===== config.mk =====
export PLATFORM = ihp-sg13g2
export DESIGN_NAME = fetch_unit_flat
export DESIGN_NICKNAME = d
export VERILOG_FILES = /design/src/rtl/cpu_pkg.sv /design/src/rtl/fetch_unit_if.sv /design/src/rtl/fetch_fifo.sv /design/src/rtl/fetch_unit.sv /design/src/flat_wrapper.sv
export SDC_FILE = /design/constraint.sdc
export NUM_CORES = 1
export LEC_CHECK = 0
export BUFFER_PORTS_ARGS = -buffer_cell sg13g2_buf_2
export CAP_MARGIN = 5
export CORE_MARGIN = 25
export CORE_UTILIZATION = 49
export DETAILED_ROUTE_END_ITERATION = 10
export PLACE_DENSITY = 0.83
export SYNTH_ARGS = -nofsm -noshare
export SYNTH_HDL_FRONTEND = slang
export SYNTH_SLANG_ARGS = --single-unit

===== constraint.sdc =====
create_clock -name clk -period 1.1 [get_ports clk]
set_input_delay 0.11 -clock clk [delete_from_list [all_inputs] [get_ports clk]]
set_output_delay 0.11 -clock clk [all_outputs]
set_load 0.02 [all_outputs]

===== src/rtl/cpu_pkg.sv =====
// Shared CPU-wide widths, the fetch buffer entry type and the pre-decode helper.
package cpu_pkg;
    localparam int ADDR_W = 15;
    localparam int INST_W = 16;
    localparam logic [ADDR_W-1:0] RESET_PC_DEFAULT = '0;

    typedef struct packed {
        logic [INST_W-1:0] inst;
        logic [ADDR_W-1:0] pc;
    } fetch_entry_t;

    // A-instructions carry a 0 in the top bit.
    function automatic logic is_a_inst(input logic [INST_W-1:0] inst);
        return ~inst[INST_W-1];
    endfunction
endpackage


===== src/rtl/fetch_unit_if.sv =====
// Instruction stream from fetch to decode: valid/ready handshake plus payload.
interface fetch_unit_if;
    import cpu_pkg::*;

    logic              out_valid;
    logic              out_ready;
    logic [INST_W-1:0] out_inst;
    logic [ADDR_W-1:0] out_pc;
    logic              out_is_a;

    modport master (output out_valid, out_inst, out_pc, out_is_a, input out_ready);
    modport slave  (input out_valid, out_inst, out_pc, out_is_a, output out_ready);
endinterface


===== src/rtl/fetch_fifo.sv =====
// Small synchronous FIFO of fetched {inst, pc} entries with flush and occupancy count.
module fetch_fifo
    import cpu_pkg::*;
#(
    parameter int DEPTH = 2,
    localparam int PTR_W = $clog2(DEPTH),
    localparam int CNT_W = $clog2(DEPTH + 1)
) (
    input  logic             clk,
    input  logic             rst_n,
    input  logic             push,
    input  logic             pop,
    input  logic             flush,
    input  fetch_entry_t     wdata,
    output fetch_entry_t     rdata,
    output logic [CNT_W-1:0] count
);
    fetch_entry_t     mem [DEPTH];
    logic [PTR_W-1:0] wr_ptr, rd_ptr;
    logic             do_push, do_pop;

    function automatic logic [PTR_W-1:0] bump(input logic [PTR_W-1:0] p);
        return (p == PTR_W'(DEPTH - 1)) ? '0 : p + 1'b1;
    endfunction

    // Guard locally so a misbehaving caller can never over/underflow.
    assign do_pop  = pop && (count != '0);
    assign do_push = push && ((count < CNT_W'(DEPTH)) || do_pop);
    assign rdata   = mem[rd_ptr];

    always_ff @(posedge clk) begin
        if (do_push && !flush)
            mem[wr_ptr] <= wdata;
    end

    always_ff @(posedge clk) begin
        if (!rst_n || flush) begin
            wr_ptr <= '0;
            rd_ptr <= '0;
            count  <= '0;
        end else begin
            if (do_push) wr_ptr <= bump(wr_ptr);
            if (do_pop)  rd_ptr <= bump(rd_ptr);
            case ({do_push, do_pop})
                2'b10:   count <= count + 1'b1;
                2'b01:   count <= count - 1'b1;
                default: count <= count;
            endcase
        end
    end
endmodule


===== src/rtl/fetch_unit.sv =====
// Instruction fetch: walks fetch_pc over a combinational ROM and buffers words for decode.
module fetch_unit
    import cpu_pkg::*;
#(
    parameter int                DEPTH    = 2,
    parameter logic [ADDR_W-1:0] RESET_PC = RESET_PC_DEFAULT
) (
    input  logic              clk,
    input  logic              rst_n,
    input  logic              run,
    output logic [ADDR_W-1:0] rom_addr,
    input  logic [INST_W-1:0] rom_data,
    input  logic              redirect_valid,
    input  logic [ADDR_W-1:0] redirect_pc,
    fetch_unit_if.master      fo
);
    localparam int CNT_W = $clog2(DEPTH + 1);

    logic [ADDR_W-1:0] fetch_pc;
    logic [CNT_W-1:0]  cnt;
    logic              push, pop;
    fetch_entry_t      head, wentry;

    assign rom_addr     = fetch_pc;
    assign fo.out_valid = (cnt != '0);
    assign pop          = fo.out_valid && fo.out_ready;
    // A pop frees a slot in the same cycle, so a full buffer still streams.
    assign push         = run && !redirect_valid && ((cnt < CNT_W'(DEPTH)) || pop);
    assign wentry       = '{inst: rom_data, pc: fetch_pc};

    assign fo.out_inst  = head.inst;
    assign fo.out_pc    = head.pc;
    assign fo.out_is_a  = is_a_inst(head.inst);

    fetch_fifo #(.DEPTH(DEPTH)) u_fifo (
        .clk   (clk),
        .rst_n (rst_n),
        .push  (push),
        .pop   (pop),
        .flush (redirect_valid),
        .wdata (wentry),
        .rdata (head),
        .count (cnt)
    );

    always_ff @(posedge clk) begin
        if (!rst_n)
            fetch_pc <= RESET_PC;
        else if (redirect_valid)
            fetch_pc <= redirect_pc;
        else if (push)
            fetch_pc <= fetch_pc + 1'b1;
    end
endmodule


===== src/flat_wrapper.sv =====
// flat-port wrapper written by rule: the top's interface ports become plain ports
module fetch_unit_flat import cpu_pkg::*;
#(
    parameter int                DEPTH    = 2,
    parameter logic [ADDR_W-1:0] RESET_PC = RESET_PC_DEFAULT
)
  (clk, rst_n, run, rom_addr, rom_data, redirect_valid, redirect_pc, fo_out_valid, fo_out_inst, fo_out_pc, fo_out_is_a, fo_out_ready);
  fetch_unit_if fo_i ();
  input  logic clk;
  input  logic rst_n;
  input  logic run;
  output logic [ADDR_W-1:0] rom_addr;
  input  logic [INST_W-1:0] rom_data;
  input  logic redirect_valid;
  input  logic [ADDR_W-1:0] redirect_pc;
  output wire logic [$bits(fo_i.out_valid)-1:0] fo_out_valid;
  output wire logic [$bits(fo_i.out_inst)-1:0] fo_out_inst;
  output wire logic [$bits(fo_i.out_pc)-1:0] fo_out_pc;
  output wire logic [$bits(fo_i.out_is_a)-1:0] fo_out_is_a;
  input wire logic [$bits(fo_i.out_ready)-1:0] fo_out_ready;
  assign fo_out_valid = fo_i.out_valid;
  assign fo_out_inst = fo_i.out_inst;
  assign fo_out_pc = fo_i.out_pc;
  assign fo_out_is_a = fo_i.out_is_a;
  assign fo_i.out_ready = fo_out_ready;
  fetch_unit #(.DEPTH(DEPTH), .RESET_PC(RESET_PC)) u_core (.clk(clk), .rst_n(rst_n), .run(run), .rom_addr(rom_addr), .rom_data(rom_data), .redirect_valid(redirect_valid), .redirect_pc(redirect_pc), .fo(fo_i));
endmodule

# After elaboration in Yosys (flattened, before gate mapping)
# Memories as Yosys holds them, arrays and structs flattened. A register that Yosys moved wholly into a read port is not among the register bits.
# Cells that the tools add are included.
[classes] addsub=5 n_mul=0 div_mod_pow=0 order_cmp=1 n_eq_ne=2 n_shift=0 n_mux=9 bitwise_logic=1 n_reduce_logical=14
[ops] op="15-bit two-way mux" count=2
[ops] op="15-bit by 1-bit adder with 15-bit output (second input constant)" count=1
[ops] op="1-bit logical AND" count=6
[ops] op="1-bit two-way mux" count=6
[ops] op="2-bit nonzero test" count=3
[ops] op="2-bit case mux with 2 select lines" count=1
[ops] op="1-bit logical OR" count=3
[ops] op="1-bit adder (second input constant)" count=2
[ops] op="2-bit by 1-bit adder with 2-bit output (second input constant)" count=1
[ops] op="2-bit by 1-bit == test with 1-bit output (second input constant)" count=1
[ops] op="2-bit == test (second input constant)" count=1
[ops] op="1-bit logical NOT" count=2
[ops] op="2-bit < comparator (second input constant)" count=1
[ops] op="2-bit by 1-bit subtractor with 2-bit output (second input constant)" count=1
[ops] op="1-bit NOT" count=1
[word_totals] ff_bits=19 latch_bits=0 ramBits=62 rom_bits=0 input_bits=36 elab_cells=37 mem_count=1
[memory_table] name="u_core.u_fifo.mem" words=2 word_bits=31 rd=1 rd_clocked_by_memory_dff=1 write_ports=1 line_no="fetch_fifo.sv:18" source="fetch_entry_t mem [DEPTH];"

# Longest topological paths before layout
# Gate-level depths: netlist of run 1.
[depth] ltp_word=8 mapped_depth=7

# Modules after synthesis
# Synthesis of run 1 repeated with hierarchy kept, for this count alone.
[unflattened] cells_unflattened=302 area_unflattened_um2=6970.9
[modules_own_cells] module="fetch_fifo" instances=1 cells_per_inst=198 area_per_inst_um2=5376.0 seq_area_each_um2=3282.2
[modules_own_cells] module="fetch_unit" instances=1 cells_per_inst=104 area_per_inst_um2=1594.9 seq_area_each_um2=734.8

# Least setup slack after synthesis of run 1
# Ideal clock, no wire load.
[synth_path] kind="reg-to-reg" start="register u_core.fetch_pc[4] (netlist: u_core.rom_addr[4])" end="register u_core.fetch_pc[14] (netlist: u_core.rom_addr[14])" setup_ns=0.120 arrival_ns=1.068 t_required_ns=0.980 slack_ns=-0.088 stages_incl_launch_ff=6 path_cell_list="dfrbpq_1 -> nand4_1 -> nor4_2 -> nand4_1 -> mux2_1 -> nor2_2"
[synth_between] elab_chain_len=3
[synth_lines] item="start: declaration" line_no="fetch_unit.sv:19" source="logic [ADDR_W-1:0] fetch_pc;"
[synth_lines] item="start signal: assignment" line_no="fetch_unit.sv:50" source="fetch_pc <= redirect_pc;"
[synth_lines] item="start signal: assignment" line_no="fetch_unit.sv:52" source="fetch_pc <= fetch_pc + 1'b1;"
[synth_lines] item="15-bit by 1-bit adder with 15-bit output" line_no="fetch_unit.sv:52"
[synth_lines] item="15-bit two-way mux" line_no="fetch_unit.sv:51" source="else if (push)"
[synth_lines] item="15-bit two-way mux" line_no="fetch_unit.sv:49" source="else if (redirect_valid)"
# Every way passes these cells. The select of a mux whose other input is x is not followed.
# A chain may end at the register's enable or synchronous reset.

==> results of run 1 <==
-- registers in the layout, summed over array words and instances (netlist names), named ones only --
signal / flops
u_core.u_fifo.mem: 62
u_core.u_fifo.count: 2
u_core.rom_addr: 15
u_core.u_fifo.wr_ptr: 1
u_core.u_fifo.rd_ptr: 1
-- cell type report --
| type | count | share of cell area |
|---|---|---|
| clock buffer | 18 | 0.0409 |
| clock inverter | 14 | 0.00781 |
| inverter | 5 | 0.00279 |
| multi-input combinational | 194 | 0.278 |
| sequential | 82 | 0.413 |
| tie | 82 | 0.0610 |
| timing repair buffer | 168 | 0.197 |
-- layout by cell type (no fill, tap or decap) --
cell type and n:
a21oi_1 10, a221oi_1 1, and2_1 5, and4_1 1, buf_1 40, buf_2 80
buf_4 4, buf_8 32, dfrbpq_1 77, dfrbpq_2 5, dlygate4sd3_1 30, inv_1 19
mux2_1 90, mux2_2 1, nand2_1 14, nand2_2 2, nand2b_1 3, nand3_1 7
nand3b_1 1, nand4_1 5, nor2_1 6, nor2_2 1, nor2b_1 4, nor2b_2 1
nor3_1 3, nor3_2 1, nor4_2 3, o21ai_1 18, or2_1 2, or4_1 1
tiehi 82, xnor2_1 6, xor2_1 8
-- cells in the mapped netlist --
cell | number | share of area
a21oi_1 | 10 | 0.013
a221oi_1 | 1 | 0.0021
and2_1 | 5 | 0.0066
and4_1 | 1 | 0.0021
buf_1 | 14 | 0.015
buf_2 | 3 | 0.0040
dfrbpq_1 | 82 | 0.59
inv_1 | 5 | 0.0040
mux2_1 | 91 | 0.24
nand2_1 | 16 | 0.017
nand2b_1 | 3 | 0.0040
nand3_1 | 7 | 0.0093
nand3b_1 | 1 | 0.0019
nand4_1 | 5 | 0.0079
nor2_1 | 6 | 0.0064
nor2_2 | 1 | 0.0016
nor2b_1 | 5 | 0.0066
nor3_1 | 4 | 0.0053
nor4_1 | 2 | 0.0032
nor4_2 | 1 | 0.0032
o21ai_1 | 18 | 0.024
or2_1 | 2 | 0.0026
or4_1 | 1 | 0.0021
tiehi | 1 | 0.0011
xnor2_1 | 6 | 0.013
xor2_1 | 8 | 0.017
-- layer usage --
metal / wire [µm] / part of all wire
Metal2: 8010 / 0.56
Metal5: 0 / 0
Metal3: 6220 / 0.43
Metal4: 168 / 0.012
-- power by group through the flow --
| stage | logic, mW | clock network, mW | registers (mW) |
|---|---|---|---|
| finish | 1.14 | 1.95 | 4.80 |
| global route | 1.24 | 2.14 | 4.84 |
| CTS | 1.09 | 2.00 | 4.79 |
| detailed placement | 0.963 | 0 | 4.84 |
| global placement | 0.940 | 0 | 4.81 |
| floorplan | 0.595 | 0 | 4.81 |
-- per-stage QoR --
step | std cells | TNS, ns
detailed placement | 493 | -0.119
global route | 563 | -2.57
floorplan | 380 | -0.158
global placement | 493 | 0
CTS | 554 | -0.571
finish | 563 | -0.0784
-- worst max-delay path by stage --
| stage | slack, ns | to | from |
|---|---|---|---|
| after global routing | -0.09 | fo_out_inst[15] | register |
| after detailed placement | -0.06 | u_core.rom_addr[8] | u_core.rom_addr[4] |
| after CTS | -0.03 | fo_out_pc[3] | register |
| after global placement | 0.004 | u_core.rom_addr[8] | u_core.rom_addr[4] |
| after floorplan | -0.06 | u_core.rom_addr[14] | u_core.rom_addr[4] |
| final | -0.01 | fo_out_inst[14] | register |
-- worst max-delay path, stage by stage, from the launching register on --
cell and delay [ns]:
dfrbpq_2 0.26, buf_8 0.13, mux2_1 0.17, buf_2 0.11
-- timing repair --
action                                  in CTS  in global routing
resized for setup                           22                 12
hold buffers                                27                  3
hold endpoints to repair                    42                  3
pin swaps                                    1                  4
endpoints found under the setup margin      34                 63
setup buffers                                2                  6
-- cells by family (layout without fill, tap and decap cells) --
logic type,after synthesis,count (layout)
other,1,82
DFF,82,82
muxes,91,91
AOI/OAI and AO/OA,29,29
and+or+nand+nor,60,60
buffers and inverters,22,205
xor gates and xnor gates,14,14
==> flow_metrics.tcl, run 1 <==
set metrics [dict create \
    coreArea_mm2 0.0133 \
    setup_viol 13 \
    end_kind "output pin" \
    p_switching_mw 1.46 \
    antenna_found_initial 0 \
    synth_mux_area_frac 0.241 \
    swShare 0.184 \
    synth-compound-area-share 0.0392 \
    critPathMaxFanout 8 \
    worst_slack_ns -0.0150 \
    rsz0062_at_grt "yes" \
    vias_per_cell 5.17 \
    rows 30 \
    final-hold-violation-count 0 \
    r2r_cells 7 \
    min_from "redirect_pc[5]" \
    drv_fanout 1 \
    dp_hpwl_um 10500 \
    pwr-share-comb 0.145 \
    pwr-share-clk 0.247 \
    drive_gt1_frac 0.231 \
    fin_nets 586 \
    regToRegEndpoint "u_core.rom_addr[8]" \
    grtUsageTotal 0.0688 \
    grt_most_used_layer "Metal2" \
    ys_ff_latch 82 \
    regArea_mm2 0.00403 \
    max_cap_viol_count 0 \
    path_clk_slew_ns 0.04 \
    fin_util 0.731 \
    synth_comb_area_leader "multiplexers" \
    ctsRootBufferMaster "buf_4" \
    power_density_mw_per_mm2 809 \
    synthCells 299 \
    detail_route.first_pass.iterations 4 \
    clock_sinks 82 \
    use_metal2 0.172 \
    diodes 0 \
    num_tap_cells 0 \
    finalCriticalPeriod_ns 1.11 \
    wl_per_cell_um 25.6 \
    p_int_mw 6.44 \
    multi_input_area_mm2 0.00271 \
    drtAntennaViolNets 0 \
    r2r_slack_ns 0 \
    yosys_warnings 1 \
    synth-simple-area-share 0.0797 \
    num_vias 2913 \
    cts_buffer_depth 2 \
    relSlewSlack 0.913 \
    worst_ep_arrival_time_ns 1.00 \
    seqPwrFrac 0.608 \
    min_path_cells 4 \
    ys_seq_area_frac 0.586 \
    worstMarginPinSlew_ns 0.219 \
    start_util 0.514 \
    pre_cts_slack_ns -0.0580 \
    die_h_um 168 \
    drv_slew 0 \
    leakage_nw 305 \
    grt_overflow 0 \
    hold_ws_ns 0.0156 \
    p_total_mw 7.90 \
    grt_pass1_vias 3153 \
    cts.htree.levels 4 \
    grt_start_max_net_pins 17 \
    area_growth_pct 42.4 \
    port_buffers 83 \
    vdd_drop_max_mv 17.7 \
    outcome "complete, but fails checks" \
    timing.rr.start "u_core.rom_addr[4]" \
    cts_tree "built" \
    io-pin-count 84 \
    yosysUniqueCellTypes 26 \
    grt_pass1_wl_um 21700 \
    cp.required_ns 0.99 \
    syn_area_per_cell_um2 22.9 \
    hold_path_end "u_core.rom_addr[5]" \
    synthXorXnorAreaFrac 0.0297 \
    fp.dieArea_mm2 0.0283 \
    fin_skew_ns 0.00349 \
    use_metal3 0.110 \
    place.gp.congestion 0.539 \
    critPathKind "register to output pin" \
    metal4_usage 0 \
    clock_latency_ns 0.34 \
    syn_area_mm2 0.00685 \
    violations "fanout limit, setup timing" \
    cts_buffers 17 \
    fmax_ghz 0.897 \
    die_w_um 168 \
    drcViolationCount 0 \
    startpoint_type "register" \
    drt_wl_total_um 14400 \
    drt_iter0_markers 150 \
    n_fill_cell 554 \
    placed_cell_area_mm2 0.00846 \
    hp-class "input port to register" \
    final_area_mm2 0.00975 \
    fin_crit_sh 1.01 \
]
Note: power is estimated with default switching activity, not from simulation.
==> inputs of run 2 (changes only) <==
--- a/config.mk
+++ b/config.mk
@@ -8,9 +8,9 @@
 export BUFFER_PORTS_ARGS = -buffer_cell sg13g2_buf_2
 export CAP_MARGIN = 5
 export CORE_MARGIN = 25
-export CORE_UTILIZATION = 49
+export CORE_UTILIZATION = 35
 export DETAILED_ROUTE_END_ITERATION = 10
-export PLACE_DENSITY = 0.83
+export PLACE_DENSITY = 0.64
 export SYNTH_ARGS = -nofsm -noshare
 export SYNTH_HDL_FRONTEND = slang
 export SYNTH_SLANG_ARGS = --single-unit
==> run 2 against run 1 <==
  * The run ends with fanout limit unresolved
  * Via count shrank 7.3%
  * First-iteration DRC count shrank 56%
  * Combinational power decreased by 12%
  * Hold slack improved by 0.0022 ns
  * Clock skew grew 0.0053 ns
  * Cell area shrank 0.87%
  * Non-clock buffer count down 19
  * Sequential power about the same
  * Sequential cell count unchanged
  * Global-route usage shrank 1.8 points
  * Worst setup slack gained 0.031 ns
  * Clock-buffer cell count is the same
  * Critical endpoint is now fo_out_pc[4]
  * Largest cell class unchanged
  * Largest power group unchanged
==> flow_metrics.tcl, run 2 (synthesis gave the netlist of run 1 again) <==
set metrics [dict create \
    drive_gt1_frac 0.237 \
    fin_nets 567 \
    cts_buffers 17 \
    port_buffers 83 \
    drtAntennaViolNets 0 \
    startpoint_type "register" \
    end_kind "output pin" \
    clock_sinks 82 \
    timing.rr.start "u_core.rom_addr[0]" \
    drcViolationCount 0 \
    num_tap_cells 0 \
    vias_per_cell 4.96 \
    relSlewSlack 0.921 \
    critPathTopFamily "buffers and inverters" \
    start_util 0.362 \
    largest_register "u_core.u_fifo.mem" \
    io-pin-count 84 \
    crit_path_top_delay_cell "dfrbpq_2" \
    min_path_cells 3 \
    critPathMaxFanout 6 \
    drt_iter0_markers 66 \
    worstMarginPinSlew_ns 0.198 \
    grtUsageTotal 0.0513 \
    drv_fanout 1 \
    vdd_drop_max_mv 9.01 \
    p_total_mw 8.99 \
    final-hold-violation-count 0 \
    drv_slew 0 \
    coreArea_mm2 0.0189 \
    path_clk_slew_ns 0.03 \
    final_cell_mix "mux2_1 (91), buf_2 (87), tiehi (82)" \
    r2r_cells 7 \
    power_density_mw_per_mm2 930 \
    grt_pass1_wl_um 20400 \
    area_growth_pct 41.2 \
    violations "fanout limit" \
    min_from "redirect_pc[2]" \
    cts_tree "built" \
    grt_overflow 0 \
    grt_start_max_net_pins 17 \
    cts.htree.levels 4 \
    detail_route.first_pass.iterations 6 \
    largest_reg_flops 62 \
    pre_cts_slack_ns -0.0360 \
    fmax_ghz 0.922 \
    critPathKind "register to output pin" \
    fin_skew_ns 0.00881 \
    rsz0062_at_grt "yes" \
    diodes 0 \
    crit_cells 3 \
    dp_hpwl_um 10700 \
    r2r_slack_ns 0.04 \
    antenna_found_initial 0 \
    die_w_um 190 \
    regToRegEndpoint "u_core.rom_addr[13]" \
    die_h_um 190 \
    hp-class "input port to register" \
    num_vias 2699 \
    setup.worst_path.end "fo_out_pc[4]" \
    worst_slack_ns 0.0158 \
    leakage_nw 650 \
    drt_wl_total_um 13700 \
    max_cap_viol_count 0 \
    worst_ep_arrival_time_ns 0.97 \
    clock_latency_ns 0.29 \
    wl_per_cell_um 25.2 \
    grt_pass1_vias 3043 \
    cts_buffer_depth 2 \
    fp.dieArea_mm2 0.0361 \
    finalCriticalPeriod_ns 1.08 \
    n_fill_cell 1048 \
    cp.required_ns 0.99 \
    setup_viol 0 \
    max_stage_delay_ns 0.23 \
    rows 36 \
    fin_crit_sh 0.986 \
    layout_commonest_cell "mux2_1" \
    crit_buf_inv 2 \
    ctsRootBufferMaster "buf_8" \
    outcome "complete, but fails checks" \
    place.gp.congestion 0.528 \
    cp_cell_sequence "buf_4, mux2_1, buf_2" \
]
## run 2: cell types whose count changed in the layout (fill, tap and decap cells not counted), moves of 3 or more
cell | previous run | this run
buf_8 | 32 | 4
buf_16 | 0 | 16
dlygate4sd3_1 | 30 | 14
buf_2 | 80 | 87
buf_4 | 4 | 9
buf_1 | 40 | 37
## run 2: repair_timing
action,in CTS,in global routing
setup endpoints to repair,34,71
pin swaps,2,3
hold buffers,3,11
hold endpoints to repair,4,16
resized for setup,7,7
setup buffers,0,6
## run 2: layout make-up
class,instances,area (µm²),area share
clock buffer,18,757,0.0783
clock inverter,14,76.2,0.00788
inverter,5,27.2,0.00281
multi-input combinational,194,2710,0.280
sequential,82,4030,0.417
tie,82,595,0.0615
timing repair buffer,149,1480,0.153
## run 2: where the power goes
part           internal (mW)  switching, mW  total (mW)
Clock                   2.22          0.974        3.20
Combinational          0.547          0.452       0.999
Sequential              4.64          0.158        4.80
Total                   7.41           1.58        8.99
## run 2: layer usage
| metal | wire length (µm) | vias to the layer above | global-route usage |
|---|---|---|---|
| Metal3 | 6450 | 8 | 0.0893 |
| Metal5 | 0 | - | 0 |
| Metal2 | 7190 | 1174 | 0.119 |
| Metal4 | 50 | 0 | 0 |
| Metal1 | - | 1517 | - |
## run 2: worst min-delay path by stage
stage                                     to
global route        u_core.u_fifo.mem[1][22]
finish                    u_core.rom_addr[2]
floorplan             u_core.u_fifo.count[0]
detailed placement   u_core.u_fifo.mem[1][3]
CTS                 u_core.u_fifo.mem[1][30]
global placement     u_core.u_fifo.mem[1][3]
## run 2: worst reg2reg max path, stage delays in order (launching register included)
cell	delay, ns
dfrbpq_2	0.18
nand4_1	0.11
buf_4	0.11
nor4_2	0.09
buf_2	0.14
nand3_1	0.09
or4_1	0.17
nand3_1	0.04
## run 2: stage by stage
step / utilization / TNS [ns] / instances / hold slack (ns) / instance area, µm²
after floorplan: - / -0.158 / 380 / 0.233 / 7440
after global placement: 0.449 / -0.0149 / 492 / 0.274 / 8500
after detailed placement: 0.449 / -0.587 / 492 / 0.279 / 8500
after CTS: 0.497 / -0.0471 / 527 / 0.000288 / 9410
after global routing: 0.510 / -1.01 / 544 / 0.000125 / 9670
final: 0.510 / 0 / 544 / 0.0178 / 9670
==> inputs of run 3 (changes only) <==
--- a/config.mk
+++ b/config.mk
@@ -11,6 +11,7 @@
 export CORE_UTILIZATION = 35
 export DETAILED_ROUTE_END_ITERATION = 10
 export PLACE_DENSITY = 0.64
+export RECOVER_POWER = 100
 export SYNTH_ARGS = -nofsm -noshare
 export SYNTH_HDL_FRONTEND = slang
 export SYNTH_SLANG_ARGS = --single-unit
==> run 3 against run 2 <==
  * The flow still finishes with violations (fanout limit)
  * Sequential cell count stayed put
  * Clock power hardly changed
  * Worst setup slack hardly changed
  * Fmax barely moved
  * Clock-buffer cell count unchanged
  * Die area unchanged
  * Sequential share of layout area is 0.20 points higher
  * Register-to-register slack is essentially flat
  * Highest routed layer unchanged
==> flow_metrics.tcl, run 3 (synthesis gave the netlist of run 1 again) <==
set metrics [dict create \
    max_cap_viol_count 0 \
    detail_route.first_pass.iterations 4 \
    die_h_um 190 \
    cts_buffer_depth 2 \
    io-pin-count 84 \
    r2r_slack_ns 0.04 \
    timing.rr.start "u_core.u_fifo.count[1]" \
    drcViolationCount 0 \
    diodes 0 \
    largest_reg_flops 62 \
    num_vias 2703 \
    num_tap_cells 0 \
    min_path_cells 3 \
    cts_tree "built" \
    vias_per_cell 4.97 \
    largest_register "u_core.u_fifo.mem" \
    port_buffers 83 \
    clock_sinks 82 \
    path_clk_slew_ns 0.03 \
    drv_fanout 1 \
    critPathTopFamily "buffers and inverters" \
    fmax_ghz 0.922 \
    crit_path_top_delay_cell "dfrbpq_2" \
    outcome "complete, but fails checks" \
    r2r_cells 6 \
    rsz0062_at_grt "yes" \
    hp-class "input port to register" \
    min_from "redirect_pc[2]" \
    wl_per_cell_um 25.1 \
    end_kind "output pin" \
    fin_skew_ns 0.00973 \
    ctsRootBufferMaster "buf_8" \
    drv_slew 0 \
    startpoint_type "register" \
    n_fill_cell 1056 \
    grt_start_max_net_pins 17 \
    drive_gt1_frac 0.202 \
    setup_viol 0 \
    coreArea_mm2 0.0189 \
    drt_wl_total_um 13700 \
    drtAntennaViolNets 0 \
    final-hold-violation-count 0 \
    grtUsageTotal 0.0513 \
    grt_pass1_wl_um 20400 \
    dp_hpwl_um 10700 \
    rows 36 \
    die_w_um 190 \
    violations "fanout limit" \
    cp.required_ns 0.99 \
    leakage_nw 650 \
    start_util 0.362 \
    critPathMaxFanout 6 \
    critPathKind "register to output pin" \
    place.gp.congestion 0.528 \
    max_stage_delay_ns 0.23 \
    fin_nets 567 \
    worstMarginPinSlew_ns 0.197 \
    setup_tns_ns 0 \
    hold_path_end "u_core.rom_addr[2]" \
    vdd_drop_max_mv 9.02 \
    clock_latency_ns 0.30 \
    final_cell_mix "mux2_1 (91), tiehi (82), dfrbpq_1 (76)" \
    relSlewSlack 0.922 \
    cts.htree.levels 4 \
    hold_ws_ns 0.0178 \
    area_growth_pct 40.5 \
    regToRegEndpoint "u_core.u_fifo.mem[0][19]" \
    layout_commonest_cell "mux2_1" \
    fin_crit_sh 0.986 \
    worst_ep_arrival_time_ns 0.97 \
    drt_iter0_markers 64 \
    finalCriticalPeriod_ns 1.08 \
    grt_pass1_vias 3043 \
    crit_buf_inv 2 \
    fp.dieArea_mm2 0.0361 \
    grt_overflow 0 \
    antenna_found_initial 0 \
    cp_cell_sequence "buf_4, mux2_1, buf_2" \
    power_density_mw_per_mm2 934 \
    cts_buffers 17 \
]
-- run 3: cell count changes in the layout (fill, tap and decap cells not counted) --
cell and delta:
nor3_1 +1, buf_2 -17, buf_1 +18, nor3_2 -1, buf_4 -1
-- run 3: cell type report --
type / instances / area [µm²] / share of cell area
clock buffer: 18 / 757 / 0.0786
clock inverter: 14 / 76.2 / 0.00792
inverter: 5 / 27.2 / 0.00283
multi-input combinational: 194 / 2700 / 0.280
sequential: 82 / 4030 / 0.419
tie: 82 / 595 / 0.0618
timing repair buffer: 149 / 1440 / 0.150
-- run 3: routing by layer --
metal | wire length (µm) | vias up | global-route usage
Metal1 | - | 1518 | -
Metal2 | 7120 | 1171 | 0.119
Metal3 | 6470 | 14 | 0.0893
Metal4 | 70 | 0 | 0
Metal5 | 0 | - | 0
-- run 3: timing repair --
item	CTS	global route
pin swaps	2	3
setup buffers	0	6
resized for setup	7	7
endpoints found under the hold margin	4	16
endpoints found under the setup margin	34	71
hold buffers	3	11
-- run 3: worst max-delay path by stage --
stage	start	endpoint	slack (ns)	cells after the start
final	register	fo_out_pc[4]	0.02	3
after floorplan	u_core.rom_addr[4]	u_core.rom_addr[14]	-0.06	5
after global routing	register	fo_out_inst[4]	-0.05	3
after global placement	u_core.rom_addr[4]	u_core.rom_addr[11]	-0.01	7
after detailed placement	run	u_core.u_fifo.mem[0][22]	-0.04	7
after CTS	register	fo_out_pc[4]	-0.01	3
-- run 3: worst reg2reg max path: stages (launching register included) --
cell,delay (ns)
dfrbpq_1,0.21
nand2b_1,0.07
nand2_1,0.07
nor3_1,0.14
buf_2,0.17
buf_1,0.13
mux2_1,0.17
-- run 3: stage by stage --
step,util,power (mW),cell area [µm²],cells,setup slack [ns]
global placement,0.449,5.78,8500,492,-0.0108
global route,0.508,9.32,9620,544,-0.0547
finish,0.508,8.99,9620,544,0.0159
detailed placement,0.449,5.80,8500,492,-0.0360
floorplan,-,5.41,7440,380,-0.0554
CTS,0.497,9.06,9410,527,-0.0139
-- run 3: power by group --
| part | switching [mW] | internal (mW) | total, mW |
|---|---|---|---|
| clock | 0.977 | 2.22 | 3.20 |
| sequential | 0.157 | 4.64 | 4.80 |
| combinational | 0.452 | 0.538 | 0.990 |
| total | 1.59 | 7.40 | 8.99 |
